$ cat src/rtl/rrf_flag_retire_pkg.sv
// Shared definitions for the flag retire-group collector: default sizes
// and the group FSM state encoding.
package rrf_flag_retire_pkg;

    localparam int DEFAULT_SLOTS      = 4;
    localparam int DEFAULT_DATA_WIDTH = 6;

    typedef enum logic {
        IDLE  = 1'b0,
        ACCUM = 1'b1
    } state_e;

endpackage

$ cat src/rtl/rrf_flag_retire_sel.sv
// Youngest flag-writer select within one retire chunk: the highest-index
// slot that is both valid and writes flags provides the chunk's flags.
module rrf_flag_retire_sel
    import rrf_flag_retire_pkg::*;
#(
    parameter int SLOTS      = DEFAULT_SLOTS,
    parameter int DATA_WIDTH = DEFAULT_DATA_WIDTH
) (
    input  logic [SLOTS-1:0]            valid_i,
    input  logic [SLOTS-1:0]            flagWen_i,
    input  logic [SLOTS*DATA_WIDTH-1:0] flags_i,
    output logic                        selValid_o,
    output logic [DATA_WIDTH-1:0]       selFlags_o
);

    // Walk slots oldest to youngest so the last match (youngest) wins
    always_comb begin
        selValid_o = 1'b0;
        selFlags_o = '0;
        for (int i = 0; i < SLOTS; i++) begin
            if (valid_i[i] && flagWen_i[i]) begin
                selValid_o = 1'b1;
                selFlags_o = flags_i[i*DATA_WIDTH +: DATA_WIDTH];
            end
        end
    end

endmodule

$ cat src/rtl/rrf_flag_retire.sv
// Flag retire collector: accumulates the youngest flag writer across the
// chunks of a retire group and issues one RRF flag write when the group
// closes. Optional macro RRF_FLAG_FWD_EN adds fwd_data/fwd_valid, which
// expose the pending flags of an open group for early rename recovery.
module rrf_flag_retire
    import rrf_flag_retire_pkg::*;
#(
    parameter int SLOTS      = DEFAULT_SLOTS,
    parameter int DATA_WIDTH = DEFAULT_DATA_WIDTH
) (
    input  logic                        clk,
    input  logic                        rst,
    input  logic [SLOTS-1:0]            ret_valid,
    input  logic [SLOTS-1:0]            ret_flagWen,
    input  logic [SLOTS*DATA_WIDTH-1:0] ret_flags,
    input  logic                        ret_thread,
    input  logic                        ret_last,
    input  logic                        ret_cancel,
    output logic [DATA_WIDTH-1:0]       write0_data,
    output logic                        write0_wen,
    output logic                        write_thread,
    output logic                        busy,
    output logic                        thr_err
`ifdef RRF_FLAG_FWD_EN
    ,
    output logic [DATA_WIDTH-1:0]       fwd_data,
    output logic                        fwd_valid
`endif
);

    state_e                  state_q;
    logic                    pendV_q;
    logic [DATA_WIDTH-1:0]   pendFlags_q;
    logic                    groupThr_q;
    logic                    wen_q;
    logic [DATA_WIDTH-1:0]   data_q;
    logic                    wthr_q;
    logic                    thrErr_q;

    logic                    selValid;
    logic [DATA_WIDTH-1:0]   selFlags;
    logic                    chunk;
    logic                    inAccum;
    logic                    pendV_d;
    logic [DATA_WIDTH-1:0]   pendFlags_d;
    logic                    closeThr;

    rrf_flag_retire_sel #(
        .SLOTS      (SLOTS),
        .DATA_WIDTH (DATA_WIDTH)
    ) u_sel (
        .valid_i    (ret_valid),
        .flagWen_i  (ret_flagWen),
        .flags_i    (ret_flags),
        .selValid_o (selValid),
        .selFlags_o (selFlags)
    );

    assign chunk   = (|ret_valid) || ret_last;
    assign inAccum = (state_q == ACCUM);

    // Merge this chunk's writer over what the open group already holds
    assign pendV_d     = selValid || (inAccum && pendV_q);
    assign pendFlags_d = selValid ? selFlags :
                         ((inAccum && pendV_q) ? pendFlags_q : '0);
    assign closeThr    = inAccum ? groupThr_q : ret_thread;

    // Group FSM with registered write port; cancel outranks close
    always_ff @(posedge clk) begin
        if (!rst) begin
            state_q     <= IDLE;
            pendV_q     <= 1'b0;
            pendFlags_q <= '0;
            groupThr_q  <= 1'b0;
            wen_q       <= 1'b0;
            data_q      <= '0;
            wthr_q      <= 1'b0;
            thrErr_q    <= 1'b0;
        end else begin
            wen_q <= 1'b0;
            if (ret_cancel) begin
                state_q     <= IDLE;
                pendV_q     <= 1'b0;
                pendFlags_q <= '0;
            end else if (chunk) begin
                if (ret_last) begin
                    state_q     <= IDLE;
                    pendV_q     <= 1'b0;
                    pendFlags_q <= '0;
                    if (pendV_d) begin
                        wen_q  <= 1'b1;
                        data_q <= pendFlags_d;
                        wthr_q <= closeThr;
                    end
                end else begin
                    state_q     <= ACCUM;
                    pendV_q     <= pendV_d;
                    pendFlags_q <= pendFlags_d;
                end
                if (!inAccum) begin
                    groupThr_q <= ret_thread;
                end else if (ret_thread != groupThr_q) begin
                    thrErr_q <= 1'b1;
                end
            end
        end
    end

    assign write0_data  = data_q;
    assign write0_wen   = wen_q;
    assign write_thread = wthr_q;
    assign busy         = inAccum;
    assign thr_err      = thrErr_q;

`ifdef RRF_FLAG_FWD_EN
    assign fwd_valid = inAccum && pendV_q;
    assign fwd_data  = (inAccum && pendV_q) ? pendFlags_q : '0;
`else
    // Forwarding ports are not present in this build
`endif

endmodule

$ cat config.mk
export PLATFORM = ihp-sg13g2
export DESIGN_NAME = rrf_flag_retire
export DESIGN_NICKNAME = d
export VERILOG_FILES = /design/src/rtl/rrf_flag_retire_pkg.sv /design/src/rtl/rrf_flag_retire_sel.sv /design/src/rtl/rrf_flag_retire.sv
export SDC_FILE = /design/constraint.sdc
export NUM_CORES = 1
export LEC_CHECK = 0
export BUFFER_PORTS_ARGS = -buffer_cell sg13g2_buf_4
export CAP_MARGIN = 20
export CORE_MARGIN = 20
export CORE_UTILIZATION = 45
export CTS_CLUSTER_SIZE = 7
export DETAILED_ROUTE_END_ITERATION = 7
export PLACE_DENSITY = 0.71
export SLEW_MARGIN = 20
export SYNTH_ARGS = -nofsm -noshare
export SYNTH_HDL_FRONTEND = slang
export SYNTH_HIERARCHICAL = 1
export SYNTH_SLANG_ARGS = --single-unit
$ cat constraint.sdc
create_clock -name clk -period 1.6 [get_ports clk]
set_clock_uncertainty 0.05 [all_clocks]
set_input_delay 0.32 -clock clk [delete_from_list [all_inputs] [get_ports clk]]
set_output_delay 0.32 -clock clk [all_outputs]
set_load 0.02 [all_outputs]
==> impl_metrics.py, run 1 <==
metrics = {
    "floorplanning": {
        "nWellTaps": 0,
        "core_mm2": 0.00444,
        "die_area_mm2": 0.0119,
        "die_x_um": 109,
        "io_pins": 47,
        "initial_core_util_pct": 48.7,
        "die_h_um": 109,
        "num_rows": 17,
    },
    "yosys": {
        "synth_top_area_share_pct": 40.8,
        "synth_top_cell_by_area": "dfrbpq_1",
        "synth_cells": 144,
        "yosysSeqAreaShare_pct": 40.8,
        "synth_seq_cells": 18,
        "netlist_area_mm2": 0.00216,
        "synth_cell_types": 24,
        "synth-warning-count": 4,
        "ys.flop_type": "dfrbpq_1",
        "synth_area_leaders": "dfrbpq_1, nand3_1, mux2_1, o21ai_1, nand2_1",
        "synth.avg_cell_area_um2": 15.0,
    },
    "flow_run": {
        "cap_viol_max_count": 0,
    },
    "worst_setup_path": {
        "cp-startpoint": "ret_valid[3]",
        "cp.required_ns": 1.61,
        "worstPathArrival_ns": 1.29,
        "crit_fanout": 8,
        "endpoint_kind": "flip-flop",
        "critical_path_class": "primary input to flip-flop",
        "reg2reg_to": "pendFlags_q[1]$_SDFFE_PP0P_",
        "reg2reg_from": "busy$_SDFFE_PP0P_",
        "rr_worst_depth": 4,
        "start_kind": "primary input",
        "r2r_setup_slack_ns": 0.50,
    },
    "timing": {
        "report.final.setup_viol": 0,
        "rsz0062_at_grt": "no",
        "drv_fanout": 0,
        "layout_setup_ws_ns": 0.312,
        "fmax_mhz": 777,
        "final.period_utilization_pct": 80.5,
        "post-route-min-period_ns": 1.29,
        "hold_viol_final": 0,
        "whs_ns": 0.247,
        "tightest_slew_ns": 0.316,
        "setup_tns_ns": 0,
        "max_slew_margin_pct": 87.4,
        "slew_viol_final": 0,
    },
    "worst_hold_path": {
        "worstHoldPathCells": 2,
        "min_from": "thr_err$_SDFFE_PN0P_",
        "min_to": "thr_err$_SDFFE_PN0P_",
        "hold_path_class": "flip-flop to flip-flop",
    },
    "route": {
        "dr.pass1.iters": 4,
        "drtIter0Drc": 44,
        "viasPerCell": 5.62,
        "metal3_length_mm": 1.77,
        "wire_per_inst_um": 23.1,
        "vias": 1214,
        "finalWirelength_mm": 5.00,
        "metal4_length_um": 148,
        "drc": 0,
        "wirelength_metal2_mm": 3.08,
        "drtAntennaViolNets": 0,
    },
    "power": {
        "p_leak_nw": 109,
        "power.density_mw_per_mm2": 319,
        "fin_total_pwr_mw": 0.960,
        "ir_worst_vdd_mv": 1.89,
    },
    "place": {
        "pre_cts_slack_ns": 0.147,
        "gp_routability_congestion": 0.479,
        "numPortBuffers": 46,
        "hpwlAfterDp_mm": 4.23,
    },
    "finish": {
        "fill_cells": 222,
        "drive_gt1_share_pct": 26.9,
        "area_growth_pct": 39.5,
        "antenna_cells": 0,
        "finish.utilization_pct": 67.9,
        "nNetsFinal": 253,
        "multi_input_area_mm2": 0.00121,
        "seqCellArea_um2": 882,
    },
    "clocking": {
        "cts_buffers": 5,
        "ctsRootBufferMaster": "buf_2",
        "worstSkewPairLatency_ns": 0.19,
        "post-cts-setup-buffers": 0,
        "cts_tree": "built",
        "cts_buffer_depth": 2,
        "post_cts_resized": 0,
        "path_clk_slew_ns": 0.06,
        "cts_num_sinks": 18,
        "hold_buffers": 0,
        "htreeDepth": 2,
    },
    "grt": {
        "antenna_found_initial": 0,
        "overflow": 0,
        "grt_pass1_vias": 1234,
        "grt_use_total_pct": 5.97,
        "grt_max_degree": 9,
        "grt_pass1_wl_mm": 7.88,
    },
    "outcome": {
        "outcome": "completed",
    },
}
## state kept, by name, summed over array words and instances, names as in the netlist
| name | count |
|---|---|
| pendFlags_q | 6 |
| write0_data | 6 |
| busy | 1 |
| groupThr_q | 1 |
| pendV_q | 1 |
| thr_err | 1 |
| write0_wen | 1 |
| write_thread | 1 |
## cell usage in the layout (no fill, tap or decap), types with 4 or more instances in the layout
cell type,Yosys,routed
nand2b_1,4,4
and2_1,11,11
nand4_1,5,5
mux2_1,11,11
dfrbpq_1,18,18
a21oi_1,5,5
buf_2,1,6
nand2_1,15,15
a21o_1,6,6
buf_1,3,6
nor2_1,4,4
tiehi,1,18
nand3_1,28,28
buf_4,1,46
o21ai_1,18,18
## logic make-up (layout without fill, tap and decap cells)
family	after synthesis	count (layout)	share of synthesized area, %
compound gates	31	31	14.5
simple gates	74	74	30.8
buf+inv	7	62	2.69
other cells	1	18	0.336
mux	12	12	10.2
xor+xnor	1	1	0.672
flops	18	18	40.8
## layer usage
metal,part of all wire [%],up-vias,global-route usage [%]
Metal5,0,-,0
Metal1,-,658,-
Metal4,3.0,0,0
Metal2,62,531,16.9
Metal3,35,25,8.13
## worst max-delay path, cell delays in order
cell     delay [ns]
buf_4          0.09
and2_1         0.11
a21oi_2        0.06
nand2_1        0.11
a21oi_2        0.06
nor3_1         0.29
nand4_1        0.20
o21ai_1        0.06
## synthesized netlist by cell type (2+ instances only)
cell,instances
and2_1,11
buf_1,3
a21o_1,6
nor2b_1,2
nor2_1,4
nand2b_1,4
nor3_1,3
dfrbpq_1,18
nand4_1,5
a21oi_2,2
o21ai_1,18
a21oi_1,5
nand3_1,28
mux2_1,11
nand2_1,15
## per-stage QoR
step                      std cells  cell area, µm²
after floorplan                 161            2280
after global placement          209            2960
after detailed placement        209            2960
after CTS                       216            3020
after global routing            216            3020
final                           216            3020
## power by group
| group | total [mW] | switching [mW] | internal (mW) |
|---|---|---|---|
| registers | 0.627 | 0.00548 | 0.622 |
| logic | 0.173 | 0.0788 | 0.0940 |
| clock network | 0.160 | 0.0944 | 0.0657 |
| total | 0.960 | 0.179 | 0.782 |
## final cells by class
cell class / instances / area share, %
tie cells: 18 / 4.33
clock inverters: 2 / 0.361
flip-flops and latches: 18 / 29.2
clock buffers: 5 / 1.50
inverters: 2 / 0.421
repair buffers: 53 / 23.9
multi-input cells: 118 / 40.3
## worst max path at each step
stage / depth (start not counted) / to / slack (ns)
finish: 8 / pendFlags_q[1]$_SDFFE_PP0P_ / 0.31
global route: 8 / pendFlags_q[4]$_SDFFE_PP0P_ / 0.20
CTS: 8 / pendFlags_q[1]$_SDFFE_PP0P_ / 0.34
detailed placement: 8 / write0_data[2]$_SDFFE_PN0P_ / 0.15
global placement: 8 / write0_data[2]$_SDFFE_PN0P_ / 0.19
floorplan: 8 / write0_data[0]$_SDFFE_PN0P_ / 0.23
Power figures use the tool's default switching activity.
==> run 2, diff against run 1 <==
- clock period: 1.6 -> 1.3 ns (I/O delays scaled with it)
==> run 2 against run 1 <==
- clock-buffer cell count is the same
- non-clock buffer count grew 5
- sequential share of layout area shrank 0.54 points
- first-iteration DRC count grew 100%
- critical path type unchanged
- critical endpoint is now write0_data[4]$_SDFFE_PN0P_
==> impl_metrics.py, run 2 (same netlist as run 1, synthesis figures left out) <==
metrics = {
    "timing": {
        "drv_fanout": 0,
        "slew_viol_final": 0,
        "tightest_slew_ns": 0.186,
        "rsz0062_at_grt": "no",
        "final.period_utilization_pct": 84.1,
        "setup_tns_ns": 0,
        "max_slew_margin_pct": 92.6,
        "report.final.setup_viol": 0,
        "hold_viol_final": 0,
        "post-route-min-period_ns": 1.09,
        "fmax_mhz": 915,
    },
    "power": {
        "p_sw_share_pct": 19.3,
        "p_clk_share_pct": 17.2,
        "power.density_mw_per_mm2": 390,
        "ir_worst_vdd_mv": 2.05,
        "seq_power_share_pct": 64.4,
        "p_leak_nw": 106,
        "power.switching_mw": 0.231,
        "p_int_mw": 0.967,
        "comb_power_share_pct": 18.5,
    },
    "place": {
        "hpwlAfterDp_mm": 4.43,
        "place_inst": 214,
        "gp_routability_congestion": 0.470,
        "numPortBuffers": 46,
    },
    "clocking": {
        "worstSkewPairLatency_ns": 0.19,
        "cts_buffer_depth": 2,
        "path_clk_slew_ns": 0.06,
        "cts_tree": "built",
        "post_cts_resized": 0,
        "post-cts-setup-buffers": 0,
        "cts_num_sinks": 18,
        "cts_buffers": 5,
        "ctsRootBufferMaster": "buf_2",
        "hold_buffers": 0,
        "htreeDepth": 2,
    },
    "finish": {
        "area_growth_pct": 42.1,
        "multi_input_area_mm2": 0.00122,
        "fin_cells": 221,
        "antenna_cells": 0,
        "final_cell_mix": "buf_4, nand3_1, o21ai_1, dfrbpq_1, tiehi",
        "final_common_cell": "buf_4",
        "seqCellArea_um2": 882,
        "drive_gt1_share_pct": 27.1,
        "fill_cells": 225,
        "nNetsFinal": 258,
    },
    "floorplanning": {
        "core_mm2": 0.00444,
        "initial_core_util_pct": 48.7,
        "io_pins": 47,
        "die_area_mm2": 0.0119,
        "num_rows": 17,
        "nWellTaps": 0,
        "die_x_um": 109,
        "die_h_um": 109,
    },
    "flow_run": {
        "cap_viol_max_count": 0,
    },
    "route": {
        "dr.pass1.iters": 4,
        "drc": 0,
        "drtIter0Drc": 90,
        "wirelength_metal2_mm": 3.14,
        "metal3_length_mm": 1.79,
        "finalWirelength_mm": 5.10,
        "viasPerCell": 5.71,
        "wire_per_inst_um": 23.1,
        "drtAntennaViolNets": 0,
        "vias": 1261,
        "metal4_length_um": 159,
    },
    "outcome": {
        "outcome": "completed",
    },
    "worst_setup_path": {
        "cp.required_ns": 1.33,
        "crit_fanout": 6,
        "critical_path_class": "primary input to flip-flop",
        "endpoint_kind": "flip-flop",
        "worstPathArrival_ns": 1.12,
        "start_kind": "primary input",
    },
    "grt": {
        "grt_pass1_wl_mm": 8.31,
        "grt_use_total_pct": 6.24,
        "grt_max_degree": 9,
        "grt_pass1_vias": 1286,
        "overflow": 0,
        "antenna_found_initial": 0,
    },
    "worst_hold_path": {
        "hold_path_class": "primary input to flip-flop",
    },
}
run 2: cell count changes in the layout (fill, tap and decap cells not counted), sizes merged:
cell	change
buf	+5
run 2: area by class of cell:
class,count,share of cell area [%]
clock inverters,2,0.354
flip-flops and latches,18,28.7
tie cells,18,4.25
multi-input cells,118,39.6
inverters,2,0.413
clock buffers,5,1.48
repair buffers,58,25.2
run 2: worst max-delay path, cell delays in order:
cell     delay [ns]
buf_4          0.07
and2_1         0.14
a21oi_2        0.06
buf_1          0.13
a21o_1         0.15
mux2_1         0.13
mux2_1         0.12
and2_1         0.08
run 2: path summary, 6_finish.rpt:
check	from	to	slack [ns]	cells past startpoint
worst min-delay path	rst	thr_err$_SDFFE_PN0P_	0.19	2
worst max-delay path	ret_flagWen[3]	write0_data[4]$_SDFFE_PN0P_	0.21	8
worst min register to register	pendFlags_q[3]$_SDFFE_PP0P_	pendFlags_q[3]$_SDFFE_PP0P_	0.25	2
worst max register to register	busy$_SDFFE_PP0P_	write0_data[4]$_SDFFE_PN0P_	0.28	5
run 2: power groups by stage:
stage | clock [mW] | sequential, mW | combinational (mW)
2_1_floorplan | 0 | 0.788 | 0.0999
3_3_place_gp | 0 | 0.784 | 0.215
3_5_place_dp | 0 | 0.784 | 0.219
4_1_cts | 0.211 | 0.771 | 0.220
5_1_grt | 0.237 | 0.771 | 0.242
6_report | 0.206 | 0.772 | 0.221
run 2: per-layer routing:
layer	track usage [%]	part of all wire [%]	up-vias
Metal2	18.1	62	548
Metal1	-	-	667
Metal4	0	3.1	4
Metal5	0	0.059	-
Metal3	8.16	35	42
run 2: stage by stage:
step / setup WS, ns / utilization, % / power [mW] / hold slack [ns] / area [µm²]
CTS: 0.218 / 69.2 / 1.20 / 0.185 / 3070
floorplan: 0.00803 / - / 0.888 / 0.221 / 2290
global placement: 0.0393 / 67.9 / 0.999 / 0.224 / 3020
detailed placement: 0.0169 / 67.9 / 1.00 / 0.242 / 3020
finish: 0.207 / 69.2 / 1.20 / 0.188 / 3070
global route: 0.132 / 69.2 / 1.25 / 0.167 / 3070
==> run 3, diff against run 2 <==
- ABC_AREA: default -> 1
- PLACE_DENSITY: 0.71 -> 0.72
- clock period: 1.3 -> 0.93 ns (I/O delays scaled with it)
==> run 3 against run 2 <==
- the run now ends with negative setup slack unresolved
- routed wire length is 15% higher
- cell count rose by 29%
- core utilization up 6.3 points
- area after synthesis increased by 7.8%
- critical path type unchanged
- critical endpoint is now write0_data[1]$_SDFFE_PN0P_
- largest power group unchanged
- highest routed layer is now Metal4
==> impl_metrics.py, run 3 <==
metrics = {
    "finish": {
        "fill_cells": 228,
        "final_common_cell": "buf_4",
        "antenna_cells": 0,
        "stdcell_area_mm2": 0.00367,
        "nNetsFinal": 323,
        "seqCellArea_um2": 882,
        "final_cell_mix": "buf_4, nand2_1, nor2b_1, buf_1, nand3_1",
        "area_growth_pct": 57.7,
        "fin_cells": 286,
        "multi_input_area_mm2": 0.00140,
        "drive_gt1_share_pct": 36.7,
    },
    "clocking": {
        "htreeDepth": 2,
        "cts_buffer_depth": 2,
        "cts_num_sinks": 18,
        "cts_buffers": 5,
        "hold_buffers": 0,
        "path_clk_slew_ns": 0.04,
        "ctsRootBufferMaster": "buf_4",
        "cts_tree": "built",
        "worstSkewPairLatency_ns": 0.18,
    },
    "worst_setup_path": {
        "crit_fanout": 8,
        "cp-startpoint": "ret_valid[1]",
        "reg2reg_from": "busy$_SDFFE_PP0P_",
        "worstPathArrival_ns": 1.01,
        "cp.required_ns": 0.95,
        "reg2reg_to": "write0_data[1]$_SDFFE_PN0P_",
        "critical_path_class": "primary input to flip-flop",
        "endpoint_kind": "flip-flop",
        "rr_worst_depth": 7,
        "crit_end": "write0_data[1]$_SDFFE_PN0P_",
        "r2r_setup_slack_ns": -0.01,
        "start_kind": "primary input",
    },
    "grt": {
        "grt_pass1_wl_mm": 9.30,
        "grt_max_degree": 9,
        "grt_pass1_vias": 1540,
        "grt_use_total_pct": 6.78,
        "overflow": 0,
        "antenna_found_initial": 0,
    },
    "place": {
        "place_inst": 276,
        "place_area_mm2": 0.00331,
        "pre_cts_slack_ns": -0.291,
        "numPortBuffers": 46,
        "hpwlAfterDp_mm": 4.85,
        "gp_routability_congestion": 0.476,
    },
    "route": {
        "drtIter0Drc": 35,
        "metal4_length_um": 172,
        "wire_per_inst_um": 20.5,
        "drtAntennaViolNets": 0,
        "finalWirelength_mm": 5.86,
        "dr.pass1.iters": 4,
        "viasPerCell": 5.00,
        "drc": 0,
        "wirelength_metal2_mm": 3.63,
        "metal3_length_mm": 2.06,
        "vias": 1429,
        "top_layer": "Metal4",
    },
    "power": {
        "comb_power_share_pct": 22.5,
        "seq_power_share_pct": 57.5,
        "p_leak_nw": 106,
        "p_int_mw": 1.52,
        "ir_worst_vdd_mv": 8.55,
        "power.density_mw_per_mm2": 520,
        "p_sw_share_pct": 20.4,
        "p_clk_share_pct": 20.0,
        "power.switching_mw": 0.390,
    },
    "yosys": {
        "synth_top_cell_by_area": "dfrbpq_1",
        "synth_top_area_share_pct": 37.9,
        "synth_cell_types": 22,
        "synth_seq_cells": 18,
        "netlist_area_mm2": 0.00233,
        "yosysMostFrequentCell": "nand2_1",
        "yosysSeqAreaShare_pct": 37.9,
        "ys.flop_type": "dfrbpq_1",
        "synth.avg_cell_area_um2": 12.4,
        "synth-warning-count": 4,
        "synth_cells": 188,
        "synth_area_leaders": "dfrbpq_1, nand2_1, nor2b_1, nand3_1, nor2_1",
        "synth_common_cells": "nand2_1, nor2b_1, nand3_1, nor2_1, dfrbpq_1",
    },
    "outcome": {
        "outcome": "complete, but fails checks",
        "violations": "negative setup slack",
    },
    "floorplanning": {
        "die_h_um": 112,
        "die_area_mm2": 0.0125,
        "num_rows": 18,
        "die_x_um": 112,
        "io_pins": 47,
        "nWellTaps": 0,
        "core_mm2": 0.00487,
        "initial_core_util_pct": 47.9,
    },
    "timing": {
        "rsz0062_at_grt": "yes",
        "whs_ns": 0.132,
        "report.final.setup_viol": 11,
        "final.period_utilization_pct": 107,
        "slew_viol_final": 0,
        "hold_viol_final": 0,
        "post-route-min-period_ns": 0.992,
        "max_slew_margin_pct": 90.6,
        "tightest_slew_ns": 0.237,
        "layout_setup_ws_ns": -0.0621,
        "drv_fanout": 0,
        "fmax_mhz": 1010,
    },
    "flow_run": {
        "cap_viol_max_count": 0,
    },
    "worst_hold_path": {
        "hold_path_class": "primary input to flip-flop",
    },
}
[run 3: what timing repair did]
action / 4_1_cts / 5_1_grt
pin swaps: 11 / 11
setup endpoints to repair: 14 / 15
resized for setup: 27 / 13
setup buffers: 1 / 2
[run 3: cell families (layout without fill, tap and decap cells)]
family,Yosys count,after routing,synth area share [%]
AO/OA/AOI/OAI,16,16,6.77
other,1,18,0.312
AND/OR/NAND/NOR,132,132,48.1
buffers and inverters,21,102,7.01
flip-flops,18,18,37.9
[run 3: worst min-delay path by stage]
stage	from	to	cells after the start
2_1_floorplan	rst	groupThr_q$_SDFFE_PN0P_	2
5_1_grt	rst	groupThr_q$_SDFFE_PN0P_	3
3_3_place_gp	thr_err$_SDFFE_PN0P_	thr_err$_SDFFE_PN0P_	2
6_report	rst	groupThr_q$_SDFFE_PN0P_	3
4_1_cts	rst	groupThr_q$_SDFFE_PN0P_	3
3_5_place_dp	pendV_q$_SDFFE_PP0P_	pendV_q$_SDFFE_PP0P_	2
[run 3: critical path, stage by stage]
cell and delay, ns:
buf_16 0.05, nand2_2 0.09, nand4_1 0.09, inv_2 0.08, nand2_2 0.04, nand3_1 0.12
buf_8 0.13, nor2_2 0.10, nand2_1 0.08, nand2_1 0.04
[run 3: layer usage]
metal / vias up / track usage, %
Metal4: 0 / 0.507
Metal1: 793 / -
Metal5: - / 0
Metal2: 611 / 19.3
Metal3: 25 / 8.84
[run 3: through the flow]
stage	util, %	power [mW]	TNS [ns]
after floorplan	-	1.28	-3.73
after detailed placement	68.1	1.47	-3.64
after global placement	68.1	1.46	-3.00
after global routing	75.5	1.98	-1.67
after CTS	73.6	1.90	-0.365
final	75.5	1.91	-0.446
[run 3: area by class of cell]
cell class | count | area share [%]
Multi-Input combinational cell | 148 | 38.2
Timing Repair Buffer | 77 | 28.7
Sequential cell | 18 | 24.0
Tie cell | 18 | 3.56
Inverter | 18 | 3.31
Clock buffer | 5 | 1.98
Clock inverter | 2 | 0.296
[run 3: power by group through the flow]
| stage | clock (mW) | sequential [mW] | combinational (mW) |
|---|---|---|---|
| 3_5_place_dp | 0 | 1.11 | 0.364 |
| 6_report | 0.383 | 1.10 | 0.429 |
| 3_3_place_gp | 0 | 1.11 | 0.355 |
| 5_1_grt | 0.413 | 1.10 | 0.471 |
| 2_1_floorplan | 0 | 1.12 | 0.165 |
| 4_1_cts | 0.392 | 1.10 | 0.408 |
